`config.mk`:
```
export PLATFORM = ihp-sg13g2
export DESIGN_NAME = matmul_seq
export DESIGN_NICKNAME = d
export VERILOG_FILES = /design/src/rtl/matmul_pkg.sv /design/src/rtl/mac_unit.sv /design/src/rtl/matmul_seq.sv
export SDC_FILE = /design/constraint.sdc
export NUM_CORES = 1
export LEC_CHECK = 0
export ABC_CLOCK_PERIOD_IN_PS = 4410
export BUFFER_PORTS_ARGS = -buffer_cell sg13g2_buf_4
export CORE_UTILIZATION = 48
export CTS_BUF_LIST = sg13g2_buf_16
export CTS_CLUSTER_DIAMETER = 100
export DETAILED_ROUTE_END_ITERATION = 12
export GPL_ROUTABILITY_DRIVEN = 0
export PLACE_DENSITY = 0.74
export SYNTH_ARGS = -nofsm -noshare
export SYNTH_HDL_FRONTEND = slang
export SYNTH_SLANG_ARGS = --single-unit
```
`constraint.sdc`:
```
create_clock -name clk -period 4.41 [get_ports clk]
set_input_delay 0.882 -clock clk [delete_from_list [all_inputs] [get_ports clk]]
set_output_delay 0.882 -clock clk [all_outputs]
set_load 0.03 [all_outputs]
```
`src/rtl/matmul_pkg.sv`:
```
// Shared defaults, FSM state type and accumulator sizing for matmul_seq.
package matmul_pkg;
    localparam int N_DEF  = 4;
    localparam int DW_DEF = 8;
    localparam int OW_DEF = 16;

    typedef enum logic [1:0] {IDLE, COMPUTE, DONE} state_t;

    // Worst case sum is N * (2^DW-1)^2, which always fits in 2*DW+clog2(N) bits.
    function automatic int acc_width(input int n, input int dw);
        return 2 * dw + $clog2(n);
    endfunction
endpackage

```
`src/rtl/mac_unit.sv`:
```
// Two-stage multiply-accumulate: registered product, then accumulate/emit on the tagged last term.
// MATMUL_SAT_EN selects saturate-to-max on the emitted element; otherwise it is truncated to OW bits.
module mac_unit #(
    parameter int DW = 8,
    parameter int OW = 16,
    parameter int AW = 18
) (
    input  logic          clk,
    input  logic          clr,
    input  logic          en,
    input  logic          last,
    input  logic [DW-1:0] a,
    input  logic [DW-1:0] b,
    output logic          res_valid,
    output logic [OW-1:0] res_val,
    output logic          res_sat
);
    logic [2*DW-1:0] prod_q;
    logic            prod_vld;
    logic            prod_last;
    logic [AW-1:0]   acc;
    logic [AW-1:0]   sum;

    always_ff @(posedge clk) begin
        if (clr) begin
            prod_q    <= '0;
            prod_vld  <= 1'b0;
            prod_last <= 1'b0;
            acc       <= '0;
        end else begin
            prod_q    <= a * b;
            prod_vld  <= en;
            prod_last <= en & last;
            if (prod_vld)
                acc <= prod_last ? '0 : sum;
        end
    end

    assign sum       = acc + AW'(prod_q);
    assign res_valid = prod_vld & prod_last;

`ifdef MATMUL_SAT_EN
    localparam int CW = (AW > OW) ? AW : OW;
    logic [CW-1:0] sum_x;
    assign sum_x   = CW'(sum);
    assign res_sat = sum_x > CW'({OW{1'b1}});
    assign res_val = res_sat ? {OW{1'b1}} : sum_x[OW-1:0];
`else
    assign res_sat = 1'b0;
    assign res_val = OW'(sum);
`endif
endmodule

```
`src/rtl/matmul_seq.sv`:
```
// Sequential NxN matrix multiplier: one MAC per cycle in i/j/k order over captured operands.
// Optional saturation of result elements is enabled with MATMUL_SAT_EN.
module matmul_seq
    import matmul_pkg::*;
#(
    parameter int N  = N_DEF,
    parameter int DW = DW_DEF,
    parameter int OW = OW_DEF
) (
    input  logic              clk,
    input  logic              reset,
    input  logic              start,
    input  logic [N*N*DW-1:0] a_flat,
    input  logic [N*N*DW-1:0] b_flat,
    output logic              busy,
    output logic              done,
    output logic [N*N*OW-1:0] result_flat,
    output logic              sat_flag
);
    localparam int AW = acc_width(N, DW);
    localparam int IW = $clog2(N);
    localparam int EW = $clog2(N * N);
    localparam logic [IW-1:0] IMAX = IW'(N - 1);
    localparam logic [EW-1:0] EMAX = EW'(N * N - 1);

    state_t            state, state_nx;
    logic [N*N*DW-1:0] a_q, b_q;
    logic [IW-1:0]     i_idx, j_idx, k_idx;
    logic [EW-1:0]     wr_idx;
    logic              issuing;
    logic              accept;
    logic [DW-1:0]     a_op, b_op;
    logic              res_valid, res_sat;
    logic [OW-1:0]     res_val;

    assign accept = (state == IDLE) && start && !reset;
    assign a_op   = a_q[(int'(i_idx) * N + int'(k_idx)) * DW +: DW];
    assign b_op   = b_q[(int'(k_idx) * N + int'(j_idx)) * DW +: DW];
    assign busy   = (state == COMPUTE);
    assign done   = (state == DONE);

    mac_unit #(.DW(DW), .OW(OW), .AW(AW)) u_mac (
        .clk       (clk),
        .clr       (reset | accept),
        .en        ((state == COMPUTE) && issuing),
        .last      (k_idx == IMAX),
        .a         (a_op),
        .b         (b_op),
        .res_valid (res_valid),
        .res_val   (res_val),
        .res_sat   (res_sat)
    );

    always_ff @(posedge clk) begin
        if (reset) state <= IDLE;
        else       state <= state_nx;
    end

    always_comb begin
        state_nx = state;
        case (state)
            IDLE:    if (start) state_nx = COMPUTE;
            COMPUTE: if (res_valid && wr_idx == EMAX) state_nx = DONE;
            DONE:    state_nx = IDLE;
            default: state_nx = IDLE;
        endcase
    end

    always_ff @(posedge clk) begin
        if (reset) begin
            a_q         <= '0;
            b_q         <= '0;
            i_idx       <= '0;
            j_idx       <= '0;
            k_idx       <= '0;
            wr_idx      <= '0;
            issuing     <= 1'b0;
            result_flat <= '0;
            sat_flag    <= 1'b0;
        end else if (accept) begin
            a_q      <= a_flat;
            b_q      <= b_flat;
            i_idx    <= '0;
            j_idx    <= '0;
            k_idx    <= '0;
            wr_idx   <= '0;
            issuing  <= 1'b1;
            sat_flag <= 1'b0;
        end else begin
            if (state == COMPUTE && issuing) begin
                if (k_idx == IMAX) begin
                    k_idx <= '0;
                    if (j_idx == IMAX) begin
                        j_idx <= '0;
                        if (i_idx == IMAX) issuing <= 1'b0;
                        else               i_idx   <= i_idx + IW'(1);
                    end else begin
                        j_idx <= j_idx + IW'(1);
                    end
                end else begin
                    k_idx <= k_idx + IW'(1);
                end
            end
            // Elements retire in row-major order, one behind the issue pipeline.
            if (res_valid) begin
                result_flat[int'(wr_idx) * OW +: OW] <= res_val;
                wr_idx <= wr_idx + EW'(1);
                if (res_sat) sat_flag <= 1'b1;
            end
        end
    end
endmodule
```
# Yosys cells after proc, flatten, opt, wreduce, memory -nomap -nowiden
# Cells that the tools add are included.
# W data, S select, Z words.
word_totals:
  regBits: 561
  in_bits: 259
  out_inout_bits: 259
  word_cells: 67
classes:
  add_sub_neg: 8
  multipliers: 1
  eq_ne: 8
  shifts: 4
  n_mux: 12
  bitwise: 5
  reduce_logical: 16
op_table:
  columns: ["operator", "count"]
  rows:
  - ["$bwmux W256", 1]
  - ["$shift A16 B33 Y256 const A", 1]
  - ["$shiftx A128 B9 Y8", 2]
  - ["$shiftx A16 B33 Y256", 1]
  - ["$neg A8 Y33", 1]
  - ["$add A18 B16 Y18", 1]
  - ["$mux W18", 1]
  - ["$mul A8 B8 Y16", 1]
  - ["$add A4 B2 Y5", 2]
  - ["$eq A2 B2 Y1 const B", 4]
  - ["$mux W2", 4]
  - ["$reduce_and A4 Y1", 2]
  - ["$reduce_bool A2 Y1", 4]
  - ["$add A2 B1 Y2 const B", 3]
  - ["$reduce_and A2 Y1", 3]
  - ["$mux W1", 5]
  - ["$add A4 B1 Y4 const B", 1]
  - ["$eq A4 B4 Y1 const B", 1]
  - ["$logic_and A1 B1 Y1", 4]
  - ["$pmux W2 S2", 1]
  - ["$and A1 B1 Y1", 2]
  - ["$eq A2 B1 Y1 const B", 1]
  - ["$logic_not A2 Y1", 1]
  - ["$ne A2 B1 Y1 const B", 1]
  - ["other kinds (5)", 6]

# Depth between registers and ports, before layout
# Gate-level depths: netlist (run 1).
depth:
  depth_word: 6
  depth_mapped: 24

# By module
# From an unflattened synthesis (run 1), not the netlist that was laid out.
unflattened:
  cells_unflattened: 3004
  hier_area_um2: 54496.7
by_module_without_submodules:
  columns: ["module", "n_inst", "cells_per_inst", "area_per_inst_um2", "seq_area_each_um2"]
  rows:
  - ["matmul_seq", 1, 2302, 46064.7, 25768.1]
  - ["mac_unit", 1, 702, 8432.0, 1665.6]

# Worst setup path before layout (run 1)
# Ideal clock, no wire load.
synth_path:
  kind: "register to register"
  startpoint: "register k_idx[0]"
  endpoint: "register u_mac.prod_q[13]"
  setup_ps: 126
  t_arrival_ps: 2802
  t_required_ps: 4284
  slack_ps: 1482
  path_stages_with_launch: 24
  path_buffers: 7
  path_cell_list: "dfrbpq_1 > buf_16 > buf_16 > mux4_1 > a22oi_1 > buf_4 > nand2_2 > a221oi_1 > buf_1 > or2_1 > buf_2 > xnor2_1 > a21o_2 > and3_1 > buf_4 > or2_1 > buf_8 > nand4_1 > a21o_1 > a22oi_1 > nand4_1 > and2_1 > or3_1 > a21oi_1"
synth_via:
  elab_chain_cells: 3
  word_cells_on_any_way: 5
  classes_between: "add/sub: 2; mul: 1; shift: 2"
synth_lines:
  columns: ["item", "line", "rtl"]
  rows:
  - ["start: declaration", "matmul_seq.sv:28", "logic [IW-1:0] i_idx, j_idx, k_idx;"]
  - ["start signal: assignment", "matmul_seq.sv:101", "k_idx <= k_idx + IW'(1);"]
  - ["$add A4 B2 Y5 (on tied branches)", "matmul_seq.sv:37, matmul_seq.sv:38", null]
  - ["$shiftx A128 B9 Y8 (on tied branches)", "matmul_seq.sv:37, matmul_seq.sv:38", null]
  - ["$mul A8 B8 Y16 *", "mac_unit.sv:31", "prod_q <= a * b;"]
  - ["end signal: assignment", "mac_unit.sv:31", null]
  - ["end: declaration", "mac_unit.sv:18", "logic [2*DW-1:0] prod_q;"]
# Every way passes the cells marked *; elsewhere a longest branch is shown, timed or not.
# A chain may end at the register's enable or synchronous reset.

# Final worst setup path (run 1)
layout_path:
  startpoint: "register k_idx[1]"
  endpoint: "register u_mac.prod_q[14]"
# Same word-level chain as after synthesis.

==> results.json, run 1 <==
{
  "io_buffer_count": 516,
  "critical_path.max_fanout": 8,
  "core-area_um2": 107000,
  "r2r_cells": 20,
  "drt_iter0_markers": 1386,
  "p_comb_share_pct": 5.2,
  "grt_pass1_wl_mm": 183,
  "cts_tree": "built",
  "worstHoldPathType": "flop to flop",
  "pre_cts_ws_ps": 449,
  "vias": 24411,
  "antenna_found_initial": 0,
  "p_seq_share_pct": 56.9,
  "die-width_um": 363,
  "clk_latency_ps": 340,
  "cp_data_required_time_ps": 4620,
  "synth-seq-cells": 559,
  "multiInputGateArea_um2": 19700,
  "slew_viol_final": 0,
  "setup_slack_ps": 448,
  "cp-start-kind": "flop",
  "syn_area_um2": 51700,
  "grt_max_degree": 17,
  "first_pass_iters": 5,
  "synthCells": 3066,
  "syn_avg_cell_area_um2": 16.9,
  "violations": "max-fanout violations",
  "setup_tns_ps": 0,
  "post_dp_cell_area_um2": 62100,
  "antenna_left": 0,
  "dieArea_um2": 132000,
  "grt_pass1_vias": 24299,
  "fin_area_um2": 66500,
  "ctsLongestPathBuffers": 3,
  "area_growth_pct": 28.5,
  "placedCellCount": 4073,
  "drv_fanout": 1,
  "overflow": 0,
  "cts-root-buf": "buf_16",
  "chipHeight_um": 363,
  "finalHoldViolCount": 0,
  "hold_depth": 2,
  "critPathKind": "flop to flop",
  "rsz0062_at_grt": "no",
  "nets": 4421,
  "p_per_area_nw_per_um2": 189,
  "synthFlopType": "dfrbpq_1",
  "ys_types": 42,
  "yosys_warnings": 1,
  "rows": 86,
  "numCtsBuffers": 87,
  "dpl.hpwl_mm": 99.4,
  "finalCritPeriodShare_pct": 89.8,
  "p_switching_w": 0.00201,
  "p_clk_share_pct": 37.9,
  "power.internal_w": 0.0106,
  "cts.sinks": 559,
  "drive_gt1_share_pct": 15.3,
  "tightestPinTransition_ps": 753,
  "holdBufCountCts": 0,
  "clkTransAtPathRegs_ps": 20,
  "grt_use_total_pct": 12.0,
  "arrival_ps": 4170,
  "regArea_um2": 27400,
  "routedWlPerCell_um": 29.7,
  "finalNonFillerCells": 4171,
  "power.total_w": 0.0126,
  "antenna_cells": 0,
  "avgViaCountPerCell": 5.85,
  "max_freq_mhz": 252,
  "status": "finished with violations",
  "period_needed_ps": 3960,
  "relSlewSlack_pct": 70.0,
  "n_tap_cell": 0,
  "routed_wl_mm": 124,
  "finClkSkew_ps": 14.4,
  "h-tree-depth": 4,
  "critPathCaptureType": "flop",
  "setup_violations": 0,
  "p_leak_nw": 2960,
  "yosysSeqAreaShare_pct": 52.9,
  "swShare_pct": 16.0,
  "maxCapViolCount": 0,
  "ir_worst_vdd_mv": 5.97,
  "drcViolationCount": 0,
  "fill_cells": 5302,
  "initial_core_util_pct": 48.5,
  "io_pins": 518
}
## power by group through the flow
stage                     clock [W]  sequential (W)  combinational (W)
after floorplan                   0         0.00717           0.000403
final                       0.00476         0.00715           0.000652
after detailed placement          0         0.00720           0.000636
after CTS                   0.00477         0.00715           0.000640
after global routing        0.00495         0.00716           0.000718
after global placement            0         0.00720           0.000628
## cell usage after synthesis, types with 39 or more instances
library cell / number / share of area (%)
a21oi_1: 299 / 5.2
a22oi_1: 332 / 7.0
and2_1: 49 / 0.86
buf_1: 249 / 3.5
dfrbpq_1: 559 / 53
inv_1: 290 / 3.1
mux4_1: 74 / 5.5
nand2_1: 388 / 5.4
nand3_1: 39 / 0.68
nor2_1: 311 / 4.4
nor3_1: 41 / 0.72
o21ai_1: 80 / 1.4
xnor2_1: 89 / 2.5
## layout make-up
type                    count  area share [%]
flip-flops and latches    559            41.2
tie cells                 560            6.11
inverters                 291            2.38
clock buffers              97            6.62
clock inverters             1         0.00819
repair buffers            775            14.1
multi-input cells        1888            29.6
## layer usage
| layer | up-vias | wire length (um) | GRT usage (%) |
|---|---|---|---|
| Metal2 | 11244 | 59500 | 27.9 |
| Metal5 | - | 12 | 0 |
| Metal3 | 692 | 59500 | 20.5 |
| Metal1 | 12469 | - | - |
| Metal4 | 6 | 5150 | 0.249 |
## cells by family after synthesis
logic type	Yosys count	synth area share [%]
compound gates	753	14.7
other cells	2	0.0281
flops	559	52.9
simple gates	939	14.4
mux	79	5.63
buf+inv	617	9.03
xor+xnor	117	3.28
## flip-flops by register name, summed over array words and instances (netlist names)
| signal | flops |
|---|---|
| u_mac.prod_last | 1 |
| k_idx | 2 |
| j_idx | 2 |
| wr_idx | 4 |
| result_flat | 256 |
| u_mac.prod_vld | 1 |
| a_q | 128 |
| b_q | 128 |
| state | 2 |
| u_mac.prod_q | 16 |
| u_mac.acc | 16 |
| issuing | 1 |
| i_idx | 2 |
## layout by cell type (no fill, tap or decap), types with 7 or more instances in the layout
cell	instances
a21o_1	18
a21oi_1	299
a221oi_1	21
a22oi_1	332
and2_1	49
and3_1	7
buf_1	249
buf_16	97
buf_2	9
buf_4	517
dfrbpq_1	559
inv_1	291
mux4_1	74
nand2_1	388
nand2b_1	22
nand3_1	39
nand4_1	16
nor2_1	311
nor2b_1	13
nor3_1	41
o21ai_1	80
or2_1	21
tiehi	559
xnor2_1	89
xor2_1	28
## final timing paths
kind            start  slack [ps]               end
min reg2reg   b_q[13]         300           b_q[13]
max          k_idx[1]         450  u_mac.prod_q[14]
min           b_q[13]         300           b_q[13]
max reg2reg  k_idx[1]         450  u_mac.prod_q[14]
## stage by stage
stage / hold slack [ps] / utilization, %
2_1_floorplan: 277 / -
5_1_grt: 309 / 62.4
3_5_place_dp: 290 / 58.3
6_report: 297 / 62.4
4_1_cts: 297 / 62.4
3_3_place_gp: 287 / 58.3
## worst max-delay path, stage by stage (launching register included)
cell and delay [ps]:
dfrbpq_1 280, buf_2 190, buf_2 170, buf_1 260, nor2b_2 210, a22oi_1 270
a22oi_1 240, buf_1 200, o21ai_1 130, and2_1 110, a21oi_1 170, nor2_1 80
a221oi_1 170, xnor2_1 200, a221oi_1 100, nor4_2 350, nand3_1 190, nand4_1 120
a21oi_2 80, a22oi_1 130, mux2_1 180
## timing repair
item	4_1_cts	5_1_grt
setup endpoints to repair	0	2
resized for setup	0	1
setup buffers	0	0
(Power assumes the default switching activity.)
==> run 2, diff against run 1 <==
Settings changed: SYNTH_HIERARCHICAL set to 1, TNS_END_PERCENT set to 5.
==> results.json, run 2 <==
{
  "antenna_cells": 0,
  "cp_data_required_time_ps": 4620,
  "dpl.hpwl_mm": 103,
  "setup_violations": 0,
  "rows": 88,
  "drv_fanout": 1,
  "regMostFlops": "result_flat",
  "initial_core_util_pct": 48.7,
  "crit_buf_inv": 2,
  "holdCritStartpoint": "result_flat[122]",
  "yosys.area.top_type_share_pct": 50.3,
  "core-area_um2": 112000,
  "period_needed_ps": 4040,
  "fin_area_um2": 69200,
  "grt_use_metal3_pct": 19.5,
  "synth_top_cell_by_area": "dfrbpq_1",
  "area_growth_pct": 27.0,
  "relSlewSlack_pct": 79.2,
  "largestRegisters": "result_flat x256, a_q x128, b_q x128",
  "critPathCaptureType": "flop",
  "clk_latency_ps": 340,
  "final_cell_mix": "634 x nand2_1, 560 x dfrbpq_1, 560 x tiehi",
  "grt_pass1_wl_mm": 184,
  "post_dp_cell_area_um2": 64700,
  "die-width_um": 372,
  "cts-root-buf": "buf_16",
  "cp-start-kind": "flop",
  "violations": "max-fanout violations",
  "status": "finished with violations",
  "ctsLongestPathBuffers": 3,
  "grt_use_total_pct": 11.5,
  "setup_tns_ps": 0,
  "rr_startpoint": "k_idx[0]",
  "yosys-top-cells-count": "634 x nand2_1, 560 x dfrbpq_1, 309 x a21oi_1",
  "n_tap_cell": 0,
  "critPathKind": "flop to flop",
  "finClkSkew_ps": 10.8,
  "holdWs_ps": 293,
  "nets": 4453,
  "max_freq_mhz": 247,
  "fill_cells": 5558,
  "routedWlPerCell_um": 29.9,
  "antenna_found_initial": 0,
  "pre_cts_ws_ps": 386,
  "ys_types": 42,
  "drcViolationCount": 0,
  "dieArea_um2": 138000,
  "syn_avg_cell_area_um2": 18.1,
  "holdBufCountCts": 0,
  "numCtsBuffers": 89,
  "io_buffer_count": 517,
  "syn_area_um2": 54500,
  "layout.cells.most_common": "nand2_1",
  "synthFlopType": "dfrbpq_1",
  "critical_path.top_delay_family": "simple AND/OR/NAND/NOR gates",
  "critical_path.max_stage_delay_ps": 360,
  "yosys-top-cells-area": "dfrbpq_1 50%, nand2_1 8.4%, mux2_1 8.1%",
  "tightestPinTransition_ps": 521,
  "cts.sinks": 560,
  "grt.busiest_layer": "Metal2",
  "synth-seq-cells": 560,
  "antenna_left": 0,
  "first_pass_iters": 5,
  "yosysMostFrequentCell": "nand2_1",
  "chipHeight_um": 372,
  "vias": 23808,
  "grt_pass1_vias": 24446,
  "maxCapViolCount": 0,
  "h-tree-depth": 4,
  "drive_gt1_share_pct": 15.5,
  "rsz0062_at_grt": "no",
  "io_pins": 518,
  "slew_viol_final": 0,
  "avgViaCountPerCell": 5.66,
  "metal2_usage_pct": 27.1,
  "critical_path.max_fanout": 8,
  "r2r_cells": 20,
  "drt_iter0_markers": 1206,
  "largest_reg_flops": 256,
  "ir_worst_vdd_mv": 3.02,
  "hold-path-endpoint": "result_flat[122]",
  "hold_depth": 2,
  "grt_max_degree": 17,
  "clkTransAtPathRegs_ps": 20,
  "p_per_area_nw_per_um2": 182,
  "crit_top_cell": "a22oi_1",
  "finalHoldViolCount": 0,
  "overflow": 0,
  "path_cells": "buf_1 -> mux4_1 -> a22oi_1 -> nand2_1 -> buf_1 -> a22oi_1 -> o21ai_1 -> xnor2_1 -> or3_1 -> and2_1 -> a21oi_1 -> nand2b_1 -> a22oi_1 -> nand4_1 -> a221oi_1 -> nand3_1 -> nand4_1 -> nand3_1 -> o21ai_1 -> a21oi_1",
  "p_leak_nw": 3150,
  "yosysSeqAreaShare_pct": 50.3,
  "setup_slack_ps": 367,
  "metal4_usage_pct": 0.109,
  "synthCells": 3004,
  "routed_wl_mm": 126,
  "arrival_ps": 4250,
  "finalCritPeriodShare_pct": 91.7,
  "yosys_warnings": 4,
  "cts_tree": "built",
  "worstHoldPathType": "flop to flop",
  "reg2reg_to": "u_mac/prod_q[15]",
  "regToRegSetupSlack_ps": 370,
  "cpMaxStageDelayCell": "dfrbpq_1"
}
==> run 2: cell count changes after synthesis, sizes merged, moves of 16 or more <==
cell / previous run / this run
mux2: 5 / 244
nor2b: 15 / 272
nor3: 43 / 27
buf: 326 / 273
nor2: 313 / 93
nand2: 391 / 638
a22oi: 332 / 64
inv: 291 / 33
==> run 2: area by class of cell <==
class                   count  area (um^2)  area share [%]
clock buffers              99         4490            6.49
multi-input cells        2135        23300            33.6
flip-flops and latches    560        27400            39.6
inverters                  33          192           0.278
tie cells                 561         4070            5.88
repair buffers            814         9760            14.1
clock inverters             3         18.1          0.0262
==> run 2: kinds of logic (layout without fill, tap and decap cells) <==
logic type / count (synthesis) / in the layout / synth area share, %
other cells: 3 / 561 / 0.0400
compound gates: 489 / 489 / 8.62
xor+xnor: 120 / 120 / 3.20
flops: 560 / 560 / 50.3
mux: 306 / 306 / 12.5
buf+inv: 306 / 949 / 6.93
simple gates: 1220 / 1220 / 18.4
==> run 2: worst register-to-register path: cells and delay by family (launching register included) <==
kind | cells | stage delay (ps)
compound gates | 8 | 1250
xor+xnor | 1 | 160
buf+inv | 2 | 480
flops | 1 | 360
mux | 1 | 310
simple gates | 8 | 1350
==> run 2: how the worst max path moves through the flow <==
stage	depth (start not counted)	slack, ps	from	to
3_3_place_gp	20	500	k_idx[0]	u_mac/prod_q[15]
6_report	20	370	k_idx[0]	u_mac/prod_q[15]
4_1_cts	20	370	k_idx[0]	u_mac/prod_q[15]
5_1_grt	20	40	k_idx[0]	u_mac/prod_q[15]
3_5_place_dp	20	390	j_idx[0]	u_mac/prod_q[15]
2_1_floorplan	24	1160	j_idx[0]	u_mac/prod_q[15]
==> run 2: layer usage <==
metal | vias to the layer above | wire (um)
Metal1 | 12459 | -
Metal2 | 10839 | 62700
Metal3 | 508 | 59600
Metal4 | 2 | 3400
Metal5 | - | 1
==> run 2: per-stage QoR <==
step / total power, W / instances / util (%)
6_report: 0.0126 / 4205 / 61.9
3_5_place_dp: 0.00780 / 4099 / 57.8
4_1_cts: 0.0126 / 4201 / 61.8
5_1_grt: 0.0129 / 4205 / 61.9
2_1_floorplan: 0.00756 / 3562 / -
3_3_place_gp: 0.00779 / 4099 / 57.8
==> run 2: what timing repair did <==
action / in CTS / in global routing
setup buffers: 0 / 4
gates resized for setup: 0 / 0
endpoints found under the setup margin: 0 / 3
==> run 2: power breakdown <==
| part | internal (W) | switching (W) |
|---|---|---|
| combinational | 0.000269 | 0.000374 |
| clock | 0.00326 | 0.00158 |
| sequential | 0.00705 | 0.0000621 |
==> run 3, diff against run 2 <==
Settings changed: CELL_PAD_IN_SITES_DETAIL_PLACEMENT set to 0, CELL_PAD_IN_SITES_GLOBAL_PLACEMENT set to 1, PLACE_DENSITY 0.74 to 0.88.
==> results.json, run 3 (same netlist as run 2, synthesis figures left out) <==
{
  "ir_worst_vdd_mv": 5.75,
  "power.internal_w": 0.0105,
  "p_per_area_nw_per_um2": 182,
  "regToRegSetupSlack_ps": 350,
  "critical_path.max_stage_delay_ps": 280,
  "final_cell_mix": "634 x nand2_1, 560 x dfrbpq_1, 560 x tiehi",
  "routedWlPerCell_um": 30.1,
  "p_clk_share_pct": 38.3,
  "largestRegisters": "result_flat x256, a_q x128, b_q x128",
  "ctsLongestPathBuffers": 3,
  "finalCritPeriodShare_pct": 92.0,
  "io_pins": 518,
  "die-width_um": 372,
  "tightestPinTransition_ps": 445,
  "p_seq_share_pct": 56.6,
  "p_leak_nw": 3140,
  "grt_max_degree": 17,
  "vias": 23578,
  "routed_wl_mm": 126,
  "cts-root-buf": "buf_16",
  "overflow": 0,
  "swShare_pct": 16.1,
  "status": "finished with violations",
  "rsz0062_at_grt": "no",
  "clkTransAtPathRegs_ps": 20,
  "path_cells": "buf_8 -> buf_2 -> buf_1 -> mux4_1 -> a22oi_1 -> nand2_1 -> buf_1 -> a22oi_1 -> o21ai_1 -> xnor2_1 -> nand3_1 -> nor2b_1 -> xnor2_1 -> xor2_1 -> a22oi_1 -> nand4_1 -> a221oi_1 -> buf_2 -> nand3_1 -> nand4_1 -> nand3_1 -> o21ai_1 -> a21oi_1",
  "layout.cells.most_common": "nand2_1",
  "maxCapViolCount": 0,
  "grt_pass1_wl_mm": 185,
  "dieArea_um2": 138000,
  "drt_iter0_markers": 1235,
  "setup_violations": 0,
  "cpMaxStageDelayCell": "mux4_1",
  "worstHoldPathType": "flop to flop",
  "critical_path.max_fanout": 8,
  "chipHeight_um": 372,
  "area_growth_pct": 26.8,
  "cp_data_required_time_ps": 4620,
  "finClkSkew_ps": 18.1,
  "clk_latency_ps": 340,
  "critPathKind": "flop to flop",
  "p_switching_w": 0.00202,
  "post_dp_cell_area_um2": 64600,
  "dpl.hpwl_mm": 103,
  "antenna_left": 0,
  "n_tap_cell": 0,
  "slew_viol_final": 0,
  "p_comb_share_pct": 5.1,
  "initial_core_util_pct": 48.7,
  "numCtsBuffers": 88,
  "setup_tns_ps": 0,
  "largest_reg_flops": 256,
  "antenna_found_initial": 0,
  "utilization_pct": 61.7,
  "nets": 4449,
  "arrival_ps": 4260,
  "cts.sinks": 560,
  "finalHoldViolCount": 0,
  "violations": "max-fanout violations",
  "avgViaCountPerCell": 5.62,
  "h-tree-depth": 4,
  "critPathCaptureType": "flop",
  "max_freq_mhz": 246,
  "first_pass_iters": 7,
  "cp-start-kind": "flop",
  "antenna_cells": 0,
  "drive_gt1_share_pct": 15.6,
  "io_buffer_count": 517,
  "period_needed_ps": 4060,
  "cts_tree": "built",
  "drcViolationCount": 0,
  "fin_area_um2": 69100,
  "rows": 88,
  "cts_resized": 0,
  "drv_fanout": 1,
  "core-area_um2": 112000,
  "grt_pass1_vias": 24788,
  "relSlewSlack_pct": 82.3,
  "regMostFlops": "result_flat",
  "grt_use_total_pct": 11.6,
  "holdWs_ps": 289
}
run 3: cell type report:
class / count / area [um^2]
fill: 5624 / 42800
timing repair buffer: 811 / 9690
clock inverter: 1 / 10.9
multi-input combinational: 2135 / 23300
inverter: 33 / 192
tie: 561 / 4070
sequential: 560 / 27400
clock buffer: 98 / 4450
run 3: what timing repair did:
item / CTS / global route
setup endpoints to repair: 0 / 3
hold buffers: 0 / 0
setup buffers: 0 / 2
run 3: final timing paths:
| check | startpoint | endpoint | depth (start not counted) |
|---|---|---|---|
| worst min-delay path | sat_flag | sat_flag | 2 |
| worst max register to register | k_idx[0] | u_mac/prod_q[15] | 23 |
| worst min register to register | sat_flag | sat_flag | 2 |
| worst max-delay path | k_idx[0] | u_mac/prod_q[15] | 23 |
run 3: critical path: cells and delay by family, from the launching register on:
kind	cells	cell delay, ps
AND/OR/NAND/NOR	7	1080
AO/OA/AOI/OAI	7	880
buffers and inverters	5	860
XOR/XNOR	3	540
multiplexers	1	280
flip-flops	1	260
run 3: metal layers:
layer   wire length, um  global-route usage, %  part of all wire, %
Metal2            63300                   26.8                   50
Metal3            60500                   20.1                   48
Metal4             2540                  0.194                  2.0
Metal5              119                      0                0.094
run 3: power by group through the flow:
| stage | sequential, W | clock [W] | combinational, W |
|---|---|---|---|
| global placement | 0.00717 | 0 | 0.000620 |
| detailed placement | 0.00717 | 0 | 0.000627 |
| floorplan | 0.00714 | 0 | 0.000426 |
| finish | 0.00712 | 0.00481 | 0.000642 |
| global route | 0.00712 | 0.00501 | 0.000712 |
| CTS | 0.00712 | 0.00483 | 0.000631 |
run 3: stage by stage:
step,setup slack [ps],power [W],cells
after floorplan,1160,0.00756,3562
after CTS,261,0.0126,4197
final,351,0.0126,4199
after global routing,43.1,0.0128,4199
after global placement,399,0.00779,4098
after detailed placement,245,0.00780,4098
